**config.mk**
```make
export PLATFORM = ihp-sg13g2
export DESIGN_NAME = placar_controle_flat
export DESIGN_NICKNAME = d
export VERILOG_FILES = /design/src/rtl/placar_pkg.sv /design/src/rtl/placar_controle_if.sv /design/src/rtl/placar_controle_sync_edge.sv /design/src/rtl/placar_controle.sv /design/src/flat_wrapper.sv
export SDC_FILE = /design/constraint.sdc
export NUM_CORES = 1
export LEC_CHECK = 0
export BUFFER_PORTS_ARGS = -buffer_cell sg13g2_buf_1
export CORE_ASPECT_RATIO = 0.75
export CORE_UTILIZATION = 58
export DETAILED_ROUTE_END_ITERATION = 16
export GPL_TIMING_DRIVEN = 0
export HOLD_SLACK_MARGIN = 0.1
export PLACE_DENSITY = 0.82
export SLEW_MARGIN = 20
export SYNTH_ARGS = -nofsm -noshare
export SYNTH_HDL_FRONTEND = slang
export SYNTH_HIERARCHICAL = 1
export SYNTH_SLANG_ARGS = --single-unit
```
**constraint.sdc**
```tcl
create_clock -name clk -period 1.33 [get_ports clk]
set_input_delay 0 -clock clk [delete_from_list [all_inputs] [get_ports clk]]
set_output_delay 0 -clock clk [all_outputs]
set_load 0.02 [all_outputs]
```
**src/rtl/placar_pkg.sv**
```systemverilog
// -----------------------------------------------------------------------------
// placar_pkg
// Shared definitions for the scoreboard sequencing controller:
//   - state_e      : shot-clock FSM state and its 2-bit encoding (debug/LED code)
//   - PTS1..PTS3   : point values carried by the three score buttons
//   - DEF_*        : default values for the controller parameters
//   - pick_points  : priority selection of one score event per cycle
// -----------------------------------------------------------------------------
package placar_pkg;

    typedef enum logic [1:0] {
        ST_IDLE    = 2'd0,
        ST_RUN     = 2'd1,
        ST_PAUSED  = 2'd2,
        ST_EXPIRED = 2'd3
    } state_e;

    localparam logic [7:0] PTS1 = 8'd1;
    localparam logic [7:0] PTS2 = 8'd2;
    localparam logic [7:0] PTS3 = 8'd3;

    localparam int DEF_MAX_SCORE   = 99;
    localparam int DEF_SHOT_LONG   = 24;
    localparam int DEF_SHOT_SHORT  = 14;
    localparam int DEF_BUZZ_TICKS  = 3;
    localparam int DEF_SYNC_STAGES = 2;

    // Highest-value button wins when several edges land in the same cycle.
    function automatic logic [7:0] pick_points(input logic [2:0] rise);
        logic [7:0] pts;
        if (rise[2]) begin
            pts = PTS3;
        end else if (rise[1]) begin
            pts = PTS2;
        end else if (rise[0]) begin
            pts = PTS1;
        end else begin
            pts = 8'd0;
        end
        return pts;
    endfunction

endpackage

```
**src/rtl/placar_controle_if.sv**
```systemverilog
// -----------------------------------------------------------------------------
// placar_controle_if
// Board-side bundle of the scoreboard controller.
//   Inputs to the controller : tick_1hz, btn[2:0], sub, run_sw, reload_sel, reload
//   Outputs of the controller: score[6:0], shot[4:0], buzzer, alert, state[1:0]
// master : the board/stimulus side (drives buttons and switches)
// slave  : the controller itself
// -----------------------------------------------------------------------------
interface placar_controle_if;

    logic       tick_1hz;
    logic [2:0] btn;
    logic       sub;
    logic       run_sw;
    logic       reload_sel;
    logic       reload;

    logic [6:0] score;
    logic [4:0] shot;
    logic       buzzer;
    logic       alert;
    logic [1:0] state;

    modport master (
        output tick_1hz, btn, sub, run_sw, reload_sel, reload,
        input  score, shot, buzzer, alert, state
    );

    modport slave (
        input  tick_1hz, btn, sub, run_sw, reload_sel, reload,
        output score, shot, buzzer, alert, state
    );

endinterface

```
**src/rtl/placar_controle_sync_edge.sv**
```systemverilog
// -----------------------------------------------------------------------------
// sync_edge
// STAGES-deep synchronizer for one asynchronous input, plus a rising-edge
// detector on the synchronized value.
//   clk     : system clock
//   rst_n   : asynchronous active-low reset, clears every flop
//   i_d     : raw asynchronous input
//   o_level : synchronized level (last synchronizer stage, registered)
//   o_rise  : one-cycle pulse when o_level goes 0 -> 1
// -----------------------------------------------------------------------------
module sync_edge #(
    parameter int STAGES = 2
) (
    input  logic clk,
    input  logic rst_n,
    input  logic i_d,
    output logic o_level,
    output logic o_rise
);

    logic [STAGES-1:0] r_sync;
    logic              r_prev;

    // Shift chain plus a delayed copy of the last stage for edge detection.
    always_ff @(posedge clk or negedge rst_n) begin
        if (!rst_n) begin
            r_sync <= {STAGES{1'b0}};
            r_prev <= 1'b0;
        end else begin
            r_sync[0] <= i_d;
            for (int i = 1; i < STAGES; i++) begin
                r_sync[i] <= r_sync[i-1];
            end
            r_prev <= r_sync[STAGES-1];
        end
    end

    assign o_level = r_sync[STAGES-1];
    assign o_rise  = r_sync[STAGES-1] & ~r_prev;

endmodule

```
**src/rtl/placar_controle.sv**
```systemverilog
// -----------------------------------------------------------------------------
// placar_controle
// Sequencing controller for the scoreboard: owns the score register
// (saturating add/subtract of 1/2/3-point events, sticky overflow alert) and
// the shot clock (24/14 reload, run/pause, expiry buzzer) paced by tick_1hz.
//   clk              : system clock
//   reset            : asynchronous active-low reset
//   bus.tick_1hz     : one-cycle 1 Hz strobe, already synchronous to clk
//   bus.btn[2:0]     : raw score buttons, btn[i] is worth i+1 points
//   bus.sub          : 0 = add, 1 = subtract (synchronized level)
//   bus.run_sw       : 1 = shot clock runs, 0 = paused (synchronized level)
//   bus.reload_sel   : reload value select, 0 = SHOT_LONG, 1 = SHOT_SHORT
//   bus.reload       : raw button, rising edge reloads the shot clock
//   bus.score[6:0]   : current score, registered
//   bus.shot[4:0]    : current shot-clock value, registered
//   bus.buzzer       : expiry buzzer, registered
//   bus.alert        : sticky score-overflow flag, registered
//   bus.state[1:0]   : FSM state code, registered
// -----------------------------------------------------------------------------
module placar_controle
    import placar_pkg::*;
#(
    parameter int MAX_SCORE   = DEF_MAX_SCORE,
    parameter int SHOT_LONG   = DEF_SHOT_LONG,
    parameter int SHOT_SHORT  = DEF_SHOT_SHORT,
    parameter int BUZZ_TICKS  = DEF_BUZZ_TICKS,
    parameter int SYNC_STAGES = DEF_SYNC_STAGES
) (
    input  logic                clk,
    input  logic                reset,
    placar_controle_if.slave    bus
);

    localparam logic [7:0] MAX8     = 8'(MAX_SCORE);
    localparam logic [6:0] MAX7     = 7'(MAX_SCORE);
    localparam logic [4:0] L_LONG   = 5'(SHOT_LONG);
    localparam logic [4:0] L_SHORT  = 5'(SHOT_SHORT);
    localparam logic [7:0] L_BUZZ   = 8'(BUZZ_TICKS);

    // Synchronized inputs
    logic [2:0] w_btn_rise;
    logic [2:0] w_btn_lvl;
    logic       w_rl_rise;
    logic       w_rl_lvl;
    logic       w_sub;
    logic       w_sub_rise;
    logic       w_run;
    logic       w_run_rise;
    logic       w_sel;
    logic       w_sel_rise;
    logic       w_unused_ok;

    // Score path
    logic [7:0] w_pts;
    logic [7:0] w_sum;
    logic [6:0] w_score_nxt;
    logic       w_alert_set;

    // Registered state and outputs
    logic [6:0] r_score;
    logic       r_alert;
    state_e     r_state;
    logic [4:0] r_shot;
    logic       r_buzzer;
    logic [7:0] r_buzz_cnt;

    for (genvar g = 0; g < 3; g++) begin : g_btn_sync
        sync_edge #(.STAGES(SYNC_STAGES)) u_btn (
            .clk     (clk),
            .rst_n   (reset),
            .i_d     (bus.btn[g]),
            .o_level (w_btn_lvl[g]),
            .o_rise  (w_btn_rise[g])
        );
    end

    sync_edge #(.STAGES(SYNC_STAGES)) u_reload (
        .clk     (clk),
        .rst_n   (reset),
        .i_d     (bus.reload),
        .o_level (w_rl_lvl),
        .o_rise  (w_rl_rise)
    );

    sync_edge #(.STAGES(SYNC_STAGES)) u_sub (
        .clk     (clk),
        .rst_n   (reset),
        .i_d     (bus.sub),
        .o_level (w_sub),
        .o_rise  (w_sub_rise)
    );

    sync_edge #(.STAGES(SYNC_STAGES)) u_run (
        .clk     (clk),
        .rst_n   (reset),
        .i_d     (bus.run_sw),
        .o_level (w_run),
        .o_rise  (w_run_rise)
    );

    // reload_sel is a board switch too; it only matters at a reload event,
    // which is itself delayed by the same synchronizer depth.
    sync_edge #(.STAGES(SYNC_STAGES)) u_sel (
        .clk     (clk),
        .rst_n   (reset),
        .i_d     (bus.reload_sel),
        .o_level (w_sel),
        .o_rise  (w_sel_rise)
    );

    // Level/pulse outputs this controller has no use for.
    assign w_unused_ok = ^{w_btn_lvl, w_rl_lvl, w_sub_rise, w_run_rise, w_sel_rise};

    // Next score: 8-bit sum so an overflow past MAX_SCORE is seen, never wrapped.
    always_comb begin
        w_pts       = pick_points(w_btn_rise);
        w_sum       = {1'b0, r_score} + w_pts;
        w_score_nxt = r_score;
        w_alert_set = 1'b0;
        if (w_pts == 8'd0) begin
            w_score_nxt = r_score;
            w_alert_set = 1'b0;
        end else if (!w_sub) begin
            if (w_sum > MAX8) begin
                w_score_nxt = MAX7;
                w_alert_set = 1'b1;
            end else begin
                w_score_nxt = w_sum[6:0];
                w_alert_set = 1'b0;
            end
        end else begin
            if (w_pts > {1'b0, r_score}) begin
                w_score_nxt = 7'd0;
            end else begin
                w_score_nxt = r_score - w_pts[6:0];
            end
            w_alert_set = 1'b0;
        end
    end

    // Score register and sticky alert; events are accepted in every FSM state.
    always_ff @(posedge clk or negedge reset) begin
        if (!reset) begin
            r_score <= 7'd0;
            r_alert <= 1'b0;
        end else begin
            r_score <= w_score_nxt;
            r_alert <= r_alert | w_alert_set;
        end
    end

    // Shot-clock FSM with registered shot, buzzer and buzz counter.
    // A reload event outranks everything else in the same cycle, ticks included.
    always_ff @(posedge clk or negedge reset) begin
        if (!reset) begin
            r_state    <= ST_IDLE;
            r_shot     <= L_LONG;
            r_buzzer   <= 1'b0;
            r_buzz_cnt <= 8'd0;
        end else if (w_rl_rise) begin
            r_shot     <= w_sel ? L_SHORT : L_LONG;
            r_buzzer   <= 1'b0;
            r_buzz_cnt <= 8'd0;
            r_state    <= w_run ? ST_RUN : ST_IDLE;
        end else begin
            case (r_state)
                ST_IDLE: begin
                    if (w_run) begin
                        r_state <= ST_RUN;
                    end
                end
                ST_RUN: begin
                    // Pausing wins over a tick arriving in the same cycle.
                    if (!w_run) begin
                        r_state <= ST_PAUSED;
                    end else if (bus.tick_1hz) begin
                        if (r_shot > 5'd1) begin
                            r_shot <= r_shot - 5'd1;
                        end else if (r_shot == 5'd1) begin
                            r_shot     <= 5'd0;
                            r_state    <= ST_EXPIRED;
                            r_buzzer   <= (L_BUZZ != 8'd0);
                            r_buzz_cnt <= L_BUZZ;
                        end else begin
                            r_shot <= 5'd0;
                        end
                    end
                end
                ST_PAUSED: begin
                    if (w_run) begin
                        r_state <= ST_RUN;
                    end
                end
                ST_EXPIRED: begin
                    r_shot <= 5'd0;
                    if (bus.tick_1hz && (r_buzz_cnt != 8'd0)) begin
                        r_buzz_cnt <= r_buzz_cnt - 8'd1;
                        if (r_buzz_cnt == 8'd1) begin
                            r_buzzer <= 1'b0;
                        end
                    end
                end
                default: begin
                    r_state <= ST_IDLE;
                end
            endcase
        end
    end

    assign bus.score  = r_score;
    assign bus.shot   = r_shot;
    assign bus.buzzer = r_buzzer;
    assign bus.alert  = r_alert;
    assign bus.state  = r_state;

endmodule

```
**src/flat_wrapper.sv**
```systemverilog
// flat-port wrapper written by rule: the top's interface ports become plain ports
module placar_controle_flat import placar_pkg::*;
#(
    parameter int MAX_SCORE   = DEF_MAX_SCORE,
    parameter int SHOT_LONG   = DEF_SHOT_LONG,
    parameter int SHOT_SHORT  = DEF_SHOT_SHORT,
    parameter int BUZZ_TICKS  = DEF_BUZZ_TICKS,
    parameter int SYNC_STAGES = DEF_SYNC_STAGES
)
  (clk, reset, bus_tick_1hz, bus_btn, bus_sub, bus_run_sw, bus_reload_sel, bus_reload, bus_score, bus_shot, bus_buzzer, bus_alert, bus_state);
  placar_controle_if bus_i ();
  input  logic clk;
  input  logic reset;
  input wire logic [$bits(bus_i.tick_1hz)-1:0] bus_tick_1hz;
  input wire logic [$bits(bus_i.btn)-1:0] bus_btn;
  input wire logic [$bits(bus_i.sub)-1:0] bus_sub;
  input wire logic [$bits(bus_i.run_sw)-1:0] bus_run_sw;
  input wire logic [$bits(bus_i.reload_sel)-1:0] bus_reload_sel;
  input wire logic [$bits(bus_i.reload)-1:0] bus_reload;
  output wire logic [$bits(bus_i.score)-1:0] bus_score;
  output wire logic [$bits(bus_i.shot)-1:0] bus_shot;
  output wire logic [$bits(bus_i.buzzer)-1:0] bus_buzzer;
  output wire logic [$bits(bus_i.alert)-1:0] bus_alert;
  output wire logic [$bits(bus_i.state)-1:0] bus_state;
  assign bus_i.tick_1hz = bus_tick_1hz;
  assign bus_i.btn = bus_btn;
  assign bus_i.sub = bus_sub;
  assign bus_i.run_sw = bus_run_sw;
  assign bus_i.reload_sel = bus_reload_sel;
  assign bus_i.reload = bus_reload;
  assign bus_score = bus_i.score;
  assign bus_shot = bus_i.shot;
  assign bus_buzzer = bus_i.buzzer;
  assign bus_alert = bus_i.alert;
  assign bus_state = bus_i.state;
  placar_controle #(.MAX_SCORE(MAX_SCORE), .SHOT_LONG(SHOT_LONG), .SHOT_SHORT(SHOT_SHORT), .BUZZ_TICKS(BUZZ_TICKS), .SYNC_STAGES(SYNC_STAGES)) u_core (.clk(clk), .reset(reset), .bus(bus_i));
endmodule
```
== Yosys cells after proc, flatten, opt, wreduce, memory -nomap -nowiden ==
Index checks and enable logic that the tools add are counted.
Word-level totals
  flip-flop bits (word level): 42
  input bits: 10
Cells by class
  reductions and logical operators: 11
  magnitude comparators: 3
  mux-type cells: 38
  add/sub/neg operators: 4
  equality and inequality tests: 15
  bitwise gates (word level): 9
Operator list (count)
  $mux 8: 8
  $mux 5: 5
  $mux 7: 3
  $pmux 8 s2: 1
  $mux 1: 12
  $mux 2: 6
  $pmux 5 s2: 1
  $ne 3x2->1 const B: 3
  $ne 3x3->1 const B: 3
  $add 7x8->8: 1
  $eq 8x1->1 const B: 1
  $gt 8x7->1: 1
  $gt 8x7->1 const B: 1
  $logic_not 8->1: 1
  $ne 4x4->1 const B: 2
  $reduce_bool 8->1: 1
  $sub 8x1->8 const B: 1
  $reduce_and 7->1: 1
  $sub 7x7->7: 1
  $reduce_and 6->1: 1
  $reduce_bool 3->1: 2
  $eq 5x1->1 const B: 1
  $gt 5x1->1 const B: 1
  $reduce_and 5->1: 1
  14 further kinds: 21

== Longest topological paths before layout ==
  depth in word-level cells: 11
  depth in mapped cells: 8
  gate-level depth less buffers: 7

== Hierarchy ==
Netlist, hierarchy kept.
By module, submodules not included
  placar_controle: instances 1, area each 2764.8 µm², cells each 196, sequential area each 1175.7 µm²
  sync_edge: instances 7, area each 159.7 µm², cells each 4, sequential area each 147.0 µm²

== Least setup slack after synthesis ==
Ideal clock, no wire load.
  path kind: flip-flop to flip-flop
  from: register u_core.g_btn_sync[1].u_btn.r_sync[1]
  to: register u_core.r_score[1] (netlist: u_core/bus.score[1])
  buffers on the path: 0
  library setup time: 135 ps
  clock period less this slack: 1213 ps
  setup slack: 117 ps
  stages on the path, launching flop included: 8
  required time: 1195 ps
  arrival: 1077 ps
  cells stage by stage: dfrbpq_1 nor2b_2 inv_1 a21o_1 a221oi_1 a21oi_2 a221oi_1 o21ai_1
Between the ends
  longest elaborated chain between the ends: 7
  elaborated cells on any way between the ends: 11
  those cells by class: 2 x add/sub; 2 x order compare; 5 x mux; 1 x bitwise; 1 x reduce/logical
RTL lines
  start, declared: line placar_controle_sync_edge.sv:21  | logic [STAGES-1:0] r_sync;
  start signal, assigned: line placar_controle_sync_edge.sv:27  | r_sync <= {STAGES{1'b0}};
  start signal, assigned by index: line placar_controle_sync_edge.sv:32  | r_sync[i] <= r_sync[i-1];
  $and 1x1->1 (*): line placar_controle_sync_edge.sv:39  | assign o_rise = r_sync[STAGES-1] & ~r_prev;
  via u_core.w_btn_rise[1]: line placar_controle.sv:41  | logic [2:0] w_btn_rise;
  $mux 8 (*): line placar_pkg.sv:33  | end else if (rise[1]) begin
  $mux 8 (*): line placar_pkg.sv:31  | if (rise[2]) begin
  $add 7x8->8: line placar_controle.sv:117  | w_sum = {1'b0, r_score} + w_pts;
  $gt 8x7->1: line placar_controle.sv:124  | if (w_sum > MAX8) begin
  $mux 7: line placar_controle.sv:124
  $mux 7: line placar_controle.sv:123  | end else if (!w_sub) begin
  end signal, assigned: line placar_controle.sv:147  | r_score <= w_score_nxt;
  end, declared: line placar_controle.sv:60  | logic [6:0] r_score;
The timed path passes the listed nets; every way through them passes the cells marked *.
A chain may end at the register's enable or synchronous reset.

== Final worst setup path ==
Same ends and word-level chain as after synthesis.

==> flow_summary.yaml <==
outcome:
  status: "finished with violations"
  violations: "negative setup slack"
detailed_routing:
  routed-wl-metal4_um: 252
  ant_nets: 0
  firstDrtPassIters: 4
  drtIter0Drc: 76
  vias: 1857
  wire_per_inst_um: 21.7
  vias_per_cell: 6.45
  metal2_length_um: 3030
  drc: 0
  wl_metal3_um: 2940
  routed_wl_um: 6260
setup_path:
  worstPathRequired_ps: 1420
  cp-end-kind: "flip-flop"
  path_max_fanout: 6
  path_cells: "nor2b_2, inv_2, a21o_1, a221oi_1, a21oi_2, a221oi_1, o21ai_1"
  rrSetupSlack_ps: -8
  crit-reg2reg-launch: "u_core/g_btn_sync[1].u_btn/r_sync[1]"
  critPathArrivalTime_ps: 1430
  rr_worst_depth: 7
  worstSetupStartpointType: "flip-flop"
  critical-path-top-delay-family: "compound AO/OA/AOI/OAI gates"
  cp_common_cell: "a221oi_1"
  rr_endpoint: "u_core/bus.score[1]"
  crit_type: "reg2reg"
  worst-path-buf-inv: 1
  crit_start: "u_core/g_btn_sync[1].u_btn/r_sync[1]"
  cp.depth: 7
  critPathMaxStageDelay_ps: 240
  slowest_stage: "a221oi_1"
  crit_end: "u_core/bus.score[1]"
global_route:
  antenna_found_initial: 0
  grt_pass1_vias: 1803
  grt_util_all_layers: 0.0693
  overflow: 0
  grt_start_max_net_pins: 9
  grt_pass1_wl_um: 10400
layout:
  final_util: 0.744
  diodes: 0
  syn2layout_area_growth_pct: 18.5
  final_common_cell: "buf_1"
  fillers: 246
  nNetsFinal: 294
  instances_no_fill: 288
  drive_above_1_share: 0.0972
  mostFrequentLayoutCells: "buf_1, dfrbpq_1, o21ai_1, a21oi_1, nor2_1"
clock_tree:
  ctsHtreeMaxLevel: 3
  clk_latency_ps: 230
  clk_pin_slew_ps: 40
  numCtsBuffers: 9
  cts_max_path_buffers: 2
  cts_tree: "done"
  root_buffer: "buf_4"
  clock_sink_count: 42
job:
  max-cap-violations: 0
sta:
  setup_ws_ps: -7.73
  fmax_mhz: 748
  fin_crit_ps: 1340
  max_slew_margin: 0.886
  finalMaxSlewViolations: 0
  finClkSkew_ps: 8.18
  setup_viol: 1
  hold_violations: 0
  rsz0062_at_grt: "true"
  fin_tns_setup_ps: -7.73
  period_share: 1.01
  drv_fanout: 0
  worst_pin_slew_ps: 287
place:
  dp_hpwl_um: 4470
  placed_cells: 255
  pre_cts_slack_ps: -91.1
  gp_congestion: 0.457
  port_buffers: 25
power_and_ir_drop:
  p_comb_frac: 0.223
  power_density_nw_per_um2: 730
  p_clk_frac: 0.168
  power_switching_share: 0.248
  p_int_mw: 2.40
  pwr-share-seq: 0.609
  ir_drop_uv: 8010
  leakage_nw: 123
  p_switching_mw: 0.793
  power_mw: 3.20
floorplanning:
  dieArea_um2: 13200
  pin_count: 26
  taps: 0
  rows: 17
  core_area_um2: 5890
  start_util: 0.628
  die_x_um: 127
  die_h_um: 104
synthesis:
  synth_area_um2: 3700
  synth_cells: 218
  syn_nets: 228
  syn_area_per_cell_um2: 17.0
  yosys_warnings: 11
worst_hold_path:
  hold_path.class: "in2async"
## area by class of cell
type | count | area [um^2] | area share
repair buffers | 55 | 483 | 0.110
clock buffers | 9 | 131 | 0.0298
plain buffers | 6 | 52.6 | 0.0120
flip-flops and latches | 42 | 2060 | 0.470
inverters | 12 | 72.6 | 0.0166
multi-input cells | 158 | 1550 | 0.354
clock inverters | 6 | 32.7 | 0.00745
## stage by stage
| step | instance area [um^2] | hold slack (ps) |
|---|---|---|
| finish | 4380 | 123 |
| global route | 4380 | 116 |
| CTS | 4280 | 114 |
| detailed placement | 3970 | 83.8 |
| global placement | 3880 | 83.7 |
| floorplan | 3700 | 32.2 |
## what timing repair did
item	CTS	global route
pin swaps	1	4
hold endpoints to repair	8	0
hold buffers	8	0
endpoints found under the setup margin	2	15
setup buffers	2	9
resized for setup	1	11
## registers in the layout (all words and copies together), names as in the netlist
| register | flops |
|---|---|
| u_core/bus.alert | 1 |
| u_core/bus.buzzer | 1 |
| u_core/bus.score | 7 |
| u_core/bus.shot | 5 |
| u_core/bus.state | 2 |
| u_core/g_btn_sync.u_btn/r_prev | 3 |
| u_core/g_btn_sync.u_btn/r_sync | 6 |
| u_core/r_buzz_cnt | 8 |
| u_core/u_reload/r_prev | 1 |
| u_core/u_reload/r_sync | 2 |
| u_core/u_run/r_sync | 2 |
| u_core/u_sel/r_sync | 2 |
| u_core/u_sub/r_sync | 2 |
## power groups by stage
stage / clock (mW) / combinational [mW] / sequential (mW)
floorplan: 0 / 0.413 / 2.00
global placement: 0 / 0.622 / 1.96
detailed placement: 0 / 0.663 / 1.96
CTS: 0.558 / 0.681 / 1.94
global route: 0.610 / 0.789 / 1.96
finish: 0.538 / 0.713 / 1.95
## worst min path at each step
| stage | start | endpoint | slack, ps | depth (start not counted) |
|---|---|---|---|---|
| 2_1_floorplan | bus_btn[0] | u_core/g_btn_sync[0].u_btn/r_sync[0] | 30 | 0 |
| 4_1_cts | reset | u_core/bus.shot[2] | 110 | 2 |
| 6_report | reset | u_core/bus.shot[2] | 120 | 2 |
| 5_1_grt | reset | u_core/bus.score[6] | 120 | 2 |
| 3_5_place_dp | bus_reload_sel | u_core/u_sel/r_sync[0] | 80 | 1 |
| 3_3_place_gp | bus_reload_sel | u_core/u_sel/r_sync[0] | 80 | 1 |
## routing by layer
layer,global-route usage,vias up,share of wire
Metal5,0,-,0.0046
Metal1,-,939,-
Metal4,0,4,0.040
Metal3,0.115,65,0.47
Metal2,0.168,849,0.48
Power figures use the tool's default switching activity.
